File: config.mk
export PLATFORM = ihp-sg13g2
export DESIGN_NAME = arb2_stream
export DESIGN_NICKNAME = d
export VERILOG_FILES = /design/src/rtl/arb2_pkg.sv /design/src/rtl/mux2.sv /design/src/rtl/arb2_stream.sv
export SDC_FILE = /design/constraint.sdc
export NUM_CORES = 1
export LEC_CHECK = 0
export BUFFER_PORTS_ARGS = -buffer_cell sg13g2_buf_2
export CORE_AREA = 22 22 85 88
export DETAILED_ROUTE_END_ITERATION = 16
export DIE_AREA = 0 0 107 110
export SLEW_MARGIN = 10
export SYNTH_ARGS = -nofsm -noshare
export SYNTH_HDL_FRONTEND = slang
export SYNTH_SLANG_ARGS = --single-unit
export TNS_END_PERCENT = 5
File: constraint.sdc
create_clock -name clk -period 1 [get_ports clk]
set_input_delay 0 -clock clk [delete_from_list [all_inputs] [get_ports clk]]
set_output_delay 0 -clock clk [all_outputs]
set_load 0.005 [all_outputs]
File: src/rtl/arb2_pkg.sv
// arb2_pkg: shared constants for the two-source stream arbiter.
//   SRC_A / SRC_B : source encoding used for grant, prio and y_sel.
//   DATA_W_DEF    : default payload width.
package arb2_pkg;
  localparam logic SRC_A      = 1'b0;
  localparam logic SRC_B      = 1'b1;
  localparam int   DATA_W_DEF = 8;
endpackage

File: src/rtl/mux2.sv
// mux2: single-bit 2:1 select.
//   a, b : inputs (a chosen when sel=0)
//   sel  : select
//   y    : output
module mux2 (
  input  logic a,
  input  logic b,
  input  logic sel,
  output logic y
);
  assign y = sel ? b : a;
endmodule

File: src/rtl/arb2_stream.sv
// arb2_stream: round-robin merge of two valid/ready streams into one
// registered output stage (1-cycle latency, 1 beat/cycle throughput).
//   clk, rst               : clock, async active-high reset
//   a_valid/a_ready/a_last : source A handshake, a_data payload
//   b_valid/b_ready/b_last : source B handshake, b_data payload
//   y_valid/y_ready/y_last : merged output handshake, y_data payload
//   y_sel                  : source of the held beat (0=A, 1=B)
// Optional feature: define ARB2_LOCK_EN to keep the grant on one source
// for a whole packet (until its last beat is accepted).
module arb2_stream
  import arb2_pkg::*;
#(
  parameter int DATA_W = DATA_W_DEF
) (
  input  logic              clk,
  input  logic              rst,
  input  logic              a_valid,
  output logic              a_ready,
  input  logic              a_last,
  input  logic [DATA_W-1:0] a_data,
  input  logic              b_valid,
  output logic              b_ready,
  input  logic              b_last,
  input  logic [DATA_W-1:0] b_data,
  output logic              y_valid,
  input  logic              y_ready,
  output logic              y_last,
  output logic [DATA_W-1:0] y_data,
  output logic              y_sel
);

  logic              y_valid_q, y_valid_d;
  logic [DATA_W-1:0] y_data_q, y_data_d;
  logic              y_last_q, y_last_d;
  logic              y_sel_q, y_sel_d;
  logic              prio_q, prio_d;
`ifdef ARB2_LOCK_EN
  logic              lock_q, lock_d;
  logic              owner_q, owner_d;
`endif

  logic              load_ok, grant, accept;
  logic [DATA_W:0]   a_bus, b_bus, mux_y;

  // Data and last travel together through the per-bit muxes.
  assign a_bus = {a_last, a_data};
  assign b_bus = {b_last, b_data};

  for (genvar i = 0; i <= DATA_W; i++) begin : g_mux
    mux2 u_mux (
      .a   (a_bus[i]),
      .b   (b_bus[i]),
      .sel (grant),
      .y   (mux_y[i])
    );
  end

  // Register may load when empty or when its beat leaves this cycle.
  assign load_ok = !y_valid_q || y_ready;

  always_comb begin
    grant = prio_q;
    if (a_valid && !b_valid)      grant = SRC_A;
    else if (b_valid && !a_valid) grant = SRC_B;
`ifdef ARB2_LOCK_EN
    // Mid-packet: the owner keeps the grant even if it goes idle.
    if (lock_q) grant = owner_q;
`endif
  end

  assign a_ready = load_ok && (grant == SRC_A);
  assign b_ready = load_ok && (grant == SRC_B);
  assign accept  = load_ok && ((grant == SRC_B) ? b_valid : a_valid);

  always_comb begin
    y_valid_d = y_valid_q;
    y_data_d  = y_data_q;
    y_last_d  = y_last_q;
    y_sel_d   = y_sel_q;
    prio_d    = prio_q;
`ifdef ARB2_LOCK_EN
    lock_d    = lock_q;
    owner_d   = owner_q;
`endif
    if (accept) begin
      y_valid_d = 1'b1;
      y_data_d  = mux_y[DATA_W-1:0];
      y_last_d  = mux_y[DATA_W];
      y_sel_d   = grant;
`ifdef ARB2_LOCK_EN
      if (mux_y[DATA_W]) begin
        lock_d = 1'b0;
        prio_d = ~grant;
      end else begin
        lock_d  = 1'b1;
        owner_d = grant;
      end
`else
      prio_d = ~grant;
`endif
    end else if (y_ready) begin
      y_valid_d = 1'b0;
    end
  end

  always_ff @(posedge clk or posedge rst) begin
    if (rst) begin
      y_valid_q <= 1'b0;
      y_data_q  <= '0;
      y_last_q  <= 1'b0;
      y_sel_q   <= SRC_A;
      prio_q    <= SRC_A;
`ifdef ARB2_LOCK_EN
      lock_q    <= 1'b0;
      owner_q   <= SRC_A;
`endif
    end else begin
      y_valid_q <= y_valid_d;
      y_data_q  <= y_data_d;
      y_last_q  <= y_last_d;
      y_sel_q   <= y_sel_d;
      prio_q    <= prio_d;
`ifdef ARB2_LOCK_EN
      lock_q    <= lock_d;
      owner_q   <= owner_d;
`endif
    end
  end

  assign y_valid = y_valid_q;
  assign y_data  = y_data_q;
  assign y_last  = y_last_q;
  assign y_sel   = y_sel_q;

endmodule

# Word-level counts from Yosys, hierarchy flattened

Cells that the tools add are included.

Bits in registers: 12
Output and inout port bits: 13
Logic and storage cells: 30

Muxes and demuxes: 14
Bitwise operators: 1
Reductions and logical operators: 10

Operator list:

| cell               | count |
|---|---|
| 1-bit 2-to-1 mux   | 14 |
| 1-bit logical AND  | 5 |
| 1-bit logical NOT  | 3 |
| 2-bit nonzero test | 1 |
| 1-bit logical OR   | 1 |
| 1-bit NOT          | 1 |

# Depth between registers and ports, before layout

Gate-level depths: netlist (run 1).

Depth in word-level cells: 7
Mapped depth: 6
Depth with buffers taken out: 4

# Hierarchy

A second synthesis (run 1) with hierarchy kept.

Cell total of the unflattened synthesis: 48
Area, all modules: 1,075.9 µm²

Modules (own cells, without submodules):

| module      | instances | cells each | area an instance (µm²) |
|---|---|---|---|
| arb2_stream | 1         | 39         | 912.6 |
| mux2        | 9         | 1          | 18.1 |

# Worst setup path after synthesis (run 1)

Ideal clock, no wire load.

Path kind: flip-flop to flip-flop
Start: reg y_valid_q, in the netlist y_valid
End: reg y_data_q[0], in the netlist y_data[0]
Setup time: 0.124 ns
Data arrival time: 0.627 ns
Data required time: 0.876 ns
Path slack: 0.249 ns
Cell stages (with the launch flop): 7
Buffers on the path: 2
Clock period less this slack: 0.751 ns
Path through: dfrbpq_1 -> nor2b_2 -> or2_1 -> buf_8 -> buf_16 -> a21oi_2 -> a22oi_1

Word-level cells in the longest chain between the ends: 3

RTL lines:

| what                   | RTL line           | text |
|---|---|---|
| from (decl)            | arb2_stream.sv:32  | `logic y_valid_q, y_valid_d;` |
| from (signal assigned) | arb2_stream.sv:118 | `y_valid_q <= y_valid_d;` |
| 1-bit logical NOT      | arb2_stream.sv:59  | `assign load_ok = !y_valid_q \|\| y_ready;` |
| 1-bit logical OR       | arb2_stream.sv:59  |  |
| 1-bit logical AND      | arb2_stream.sv:73  | `assign accept = load_ok && ((grant == SRC_B) ? b_valid : a_valid);` |
| to (signal assigned)   | arb2_stream.sv:119 | `y_data_q <= y_data_d;` |
| to (decl)              | arb2_stream.sv:33  | `logic [DATA_W-1:0] y_data_q, y_data_d;` |

No other way between the ends.
A chain may end at the register's enable or synchronous reset.

# Worst setup path in the final report (run 1)

Start: reg y_valid_q, in the netlist y_valid
End: reg y_data_q[5], in the netlist y_data[5]

Same word-level chain as after synthesis.

==> results.md, run 1 <==
- Syn nets: 91
- Slew @ Worst Pin: ~190 ps
- GRT Overall Usage: approximately 3.5%
- DRC: 0
- Most frequent cell after synthesis: dfrbpq_1
- Hold path startpoint: a_data[3]
- Register area share after synthesis: 49.0%
- Flop2flop setup slack: about 100 ps
- Core ar.: approximately 4000 sq um
- Final Hold Fails: 0
- Period utilization: 90.2%
- Synthesized area per cell: between 15 and 20 sq um
- RSZ-0062 raised after global routing: no
- Power per cell area: around 750 nW/um^2
- HPWL after DPL: between 2 and 2.5 mm
- Worst Skew: 3.77 ps
- Nets: about 140
- Clock slew at reported path FFs: roughly 60 ps
- CP max FO: 8
- Vias in the first global route: about 640
- VDD IR max: around 5.7 mV
- Synth Flop Type: dfrbpq_1
- Tot Pwr: 1.17 mW
- Worst path arrival time: between 900 and 1000 ps
- Hold WC Path Type: input port to flop
- Clock latency at the later pin of the worst-skew pair: around 170 ps
- Fill cells: 267
- Routability cong.: 0.494
- Post-route setup TNS: 0 ps
- Mean routed wirelength per cell: approximately 25 um
- Std cell rows: 17
- Top cell type by total area after synthesis: dfrbpq_1
- Count of final setup violators: 0
- CTS Sinks: 12
- Vias/cell: roughly 5.3
- R2r worst-path depth: 5
- Startpoint types: flop
- Pre-antenna DRT Iters: 4
- # IOs: 36
- Max-slew violation count: 0
- Yosys cell types: 16
- Die H: roughly 110 um
- Num tapcells: 0
- Die W: approximately 110 um
- Top cells by count, synth: dfrbpq_1, nand2_1, inv_1
- Max-slew headroom: 92.3%
- Max-Cap Viols: 0
- Max Freq: ~1100 MHz
- Final min period: 902 ps
- GR peak layer: Metal2
- Hold Path Cell Cnt: 3
- Critical Path Sink Type: flop
- Synth Cell Area: 1200 sq um
- IO buf count: 35
- Effective utilization at floorplan: 29.7%
- Die footprint: 11800 sq um
- Post-CTS sizing: 0
- Total CTS buffers: 3
- Root cell of the clock tree: buf_2
- Largest net degree at the start of global routing: 9
- Synthesized instance count: slightly below 70
- Yosys warnings: 1
- Deepest level of the CTS H-tree: 1
- N_diodes: 0
- CTS tree: built
- Area fraction of the dominant cell type after synthesis: about half
- RR Startpoint: y_valid
- R2R Path End: y_data[5]
- Area grow syn2layout: 30.2%
- Clock buffer depth: 2
- Initial antenna violation count: 0
- Pleak: around 160 nW
- Hold Path Sink: y_data[3]
- Status: completed
- WS Path Type: flop to flop
- Iteration-0 DRC Markers: 25
- Final WL: about 2.9 mm
- Metal4 Use GR: 0%
- Share of layout cells above drive strength 1: ~44%
- GRT Metal2 Usage: 9.19%
- Non-Filler Instances: approximately 110
- #FFs+latches synth: 12
- Total number of vias: roughly 600
- Max-fanout violation count: 0
- First-pass GRT wire length: roughly 4.3 mm
- Top post-synthesis cells by area: dfrbpq_1, a21oi_2, a22oi_1
- Metal3 Usage GRT: roughly 5.2%
- Remaining antenna violation count: 0
- Placed Cells: between 100 and 150
- Critical Path RT: between 1000 and 1500 ps
- Gr ovfl total: 0
## critical path, cell delays in order (launching register included)
cell and delay [ps]:
dfrbpq_1 190, nor2b_2 120, or2_1 120, buf_1 200, a21oi_2 60, a22oi_1 80
## metrics by stage
| stage | worst slack, ps | cell area [sq um] | utilization [%] | hold slack, ps |
|---|---|---|---|---|
| floorplan | 249 | 1200 | - | 92.4 |
| global placement | 158 | 1440 | 35.6 | 169 |
| detailed placement | 125 | 1440 | 35.6 | 174 |
| CTS | 102 | 1550 | 38.3 | 2.08 |
| global route | 46.3 | 1560 | 38.7 | 0.909 |
| finish | 98.0 | 1560 | 38.7 | 5.73 |
## cell usage in the layout, fill, tap and decap left out
cell           count
a21o_1             1
a21oi_1            1
a21oi_2            9
a22oi_1            9
buf_1              7
buf_2             38
dfrbpq_1          12
dlygate4sd3_1      6
inv_1             10
nand2_1           11
nand2b_1           1
nand2b_2           1
nor2_1             3
nor2b_2            2
o21ai_1            2
or2_1              1
## logic make-up after synthesis
| family | after synthesis | share of synthesized area (%) |
|---|---|---|
| compound gates | 22 | 22.3 |
| simple gates | 19 | 13.3 |
| buf+inv | 15 | 15.4 |
| flops | 12 | 49.0 |
## report_power, final
part,internal (mW),switching (mW)
logic,0.133,0.129
clock network,0.0599,0.0891
registers,0.735,0.0276
## layer usage
layer   vias up  wire [um]
Metal3       14       1250
Metal1      325          -
Metal2      264       1540
Metal5        -          0
Metal4        0         61
## final cells by class
class	count	area [sq um]	area share, %
inverter	10	54.4	3.48
sequential	12	588	37.6
clock buffer	3	27.2	1.74
multi-input combinational	41	428	27.4
timing repair buffer	48	466	29.8
## flip-flops by register name (all words and copies together), names as in the netlist
name     count
y_last       1
prio_q       1
y_valid      1
y_sel        1
y_data       8
## timing repair
item | 4_1_cts | 5_1_grt
hold endpoints to repair | 5 | 1
hold buffers | 5 | 1
setup buffers | 0 | 0
## worst max-delay path by stage
stage	start	end	slack [ps]	depth (start not counted)
2_1_floorplan	y_valid	y_data[0]	250	6
3_3_place_gp	y_valid	y_data[0]	160	5
3_5_place_dp	y_valid	y_data[5]	120	5
4_1_cts	y_valid	y_data[5]	100	5
5_1_grt	y_valid	y_data[4]	50	5
6_report	y_valid	y_data[5]	100	5
Note: power is estimated with default switching activity, not from simulation.
==> run 2, diff against run 1 <==
- RECOVER_POWER: not set -> 25
==> results.md, run 2 (same netlist as run 1, synthesis figures left out) <==
- Final Instance Area: 1560 sq um (about the same)
- Mean routed wirelength per cell: 25.0 um (about the same)
- Core ar.: 4040 sq um (unchanged)
- Worst Skew: 3.77 ps (about the same)
- Total CTS buffers: 3 (unchanged)
- Pleak: 163 nW (was 164 nW)
- Initial antenna violation count: 0 (unchanged)
- Final Util: 38.6% (was 38.7%)
- Die footprint: 11800 sq um (unchanged)
- Clock latency at the later pin of the worst-skew pair: 170 ps (about the same)
- Max-slew violation count: 0 (unchanged)
- Tot Pwr: 1.17 mW (about the same)
- Worst path arrival time: 940 ps (about the same)
- Final Worst Setup Slack: 101 ps (was 98.0 ps)
- Period utilization: 89.9% (was 90.2%)
- Post-route setup TNS: 0 ps (unchanged)
- Flop2flop setup slack: 100 ps (about the same)
- N_diodes: 0 (unchanged)
- VDD IR max: 5.68 mV (unchanged)
- DRC: 0 (unchanged)
- Pre-antenna DRT Iters: 4 (unchanged)
- Area grow syn2layout: 29.8% (was 30.2%)
- Max-fanout violation count: 0 (unchanged)
- WS Path Type: flop to flop (unchanged)
- Routability cong.: 0.494 (unchanged)
- Final min period: 899 ps (was 902 ps)
- RSZ-0062 raised after global routing: no (unchanged)
- Critical Path RT: 1040 ps (about the same)
- Vias in the first global route: 636 (unchanged)
- Max Freq: 1110 MHz (about the same)
- Share of layout cells above drive strength 1: 41.2% (was 43.9%)
- Placed Cells: 105 (unchanged)
- Worst Hold Margin: 5.73 ps (unchanged)
- Count of final setup violators: 0 (unchanged)
- Effective utilization at floorplan: 29.7% (unchanged)
- CTS Sinks: 12 (unchanged)
- Remaining antenna violation count: 0 (unchanged)
- First-pass GRT wire length: 4.28 mm (unchanged)
- Startpoint types: flop (unchanged)
- Iteration-0 DRC Markers: 25 (unchanged)
- Final Hold Fails: 0 (unchanged)
- GRT Overall Usage: 3.49% (unchanged)
- Max-Cap Viols: 0 (unchanged)
- # IOs: 36 (unchanged)
- CTS tree: built (unchanged)
- Num tapcells: 0 (unchanged)
- CP max FO: 8 (unchanged)
- Final WL: 2.85 mm (about the same)
- Clock buffer depth: 2 (unchanged)
- Postcts setup bufs: 0 (unchanged)
- Deepest level of the CTS H-tree: 1 (unchanged)
- Slew @ Worst Pin: 193 ps (about the same)
- Gr ovfl total: 0 (unchanged)
- Commonest non-fill, non-tap cell in the layout: buf_2 (unchanged)
- IO buf count: 35 (unchanged)
- Non-Filler Instances: 114 (unchanged)
- Leading cell types in the layout, fill and taps excluded: buf_2, dfrbpq_1, nand2_1 (unchanged)
- Power per cell area: 750 nW/um^2 (about the same)
- Total number of vias: 603 (unchanged)
- Hold WC Path Type: input port to flop (unchanged)
- Clock slew at reported path FFs: 60 ps (about the same)
- Status: completed (unchanged)
- Die H: 110 um (unchanged)
- Vias/cell: 5.29 (unchanged)
- Max-slew headroom: 92.3% (unchanged)
- Critical Path Sink Type: flop (unchanged)
- HPWL after DPL: 2.35 mm (unchanged)
- Nets: 139 (unchanged)
- Pre-CTS WS: 125 ps (unchanged)
- Largest net degree at the start of global routing: 9 (unchanged)
- Root cell of the clock tree: buf_2 (unchanged)
- Largest register FFs: 8 (unchanged)
- Post-CTS sizing: 0 (unchanged)
- Std cell rows: 17 (unchanged)
- Placed inst area: 1440 sq um (unchanged)
- Die W: 107 um (unchanged)
run 2: cell types whose count changed in the layout (fill, tap and decap cells not counted):
cell,before,now
buf_1,7,10
buf_2,38,35
run 2: metal layers:
metal,vias to the layer above,global-route usage (%),wire length (um),share of wire [%]
Metal1,325,-,-,-
Metal2,264,9.19,1540,54
Metal3,14,5.19,1240,44
Metal4,0,0,61,2.1
Metal5,-,0,0,0
run 2: area by class of cell:
| cell class | instances | area [sq um] |
|---|---|---|
| Fill cell | 269 | 2480 |
| Sequential cell | 12 | 588 |
| Timing Repair Buffer | 48 | 461 |
| Multi-Input combinational cell | 41 | 428 |
| Inverter | 10 | 54.4 |
| Clock buffer | 3 | 27.2 |
run 2: worst paths after layout:
check	from	endpoint	cells past startpoint
hold reg to reg	y_sel	y_sel	2
setup reg to reg	y_valid	y_data[5]	5
min in group asynchronous	rst	y_data[4]	2
max in group asynchronous	rst	y_data[6]	3
setup / recovery	y_valid	y_data[5]	5
hold / removal	a_data[3]	y_data[3]	3
run 2: power breakdown:
| part | switching (mW) | internal, mW |
|---|---|---|
| Sequential | 0.0271 | 0.735 |
| Clock | 0.0891 | 0.0599 |
| Combinational | 0.129 | 0.129 |
| Total | 0.245 | 0.924 |
run 2: critical path, stage by stage (launching register included):
cell and delay [ps]:
dfrbpq_1 190, nor2b_2 120, or2_1 120, buf_1 200
a21oi_2 60, a22oi_1 80
run 2: timing repair:
item / 4_1_cts / 5_1_grt
hold buffers: 5 / 1
hold endpoints to repair: 5 / 1
setup endpoints to repair: 0 / 0
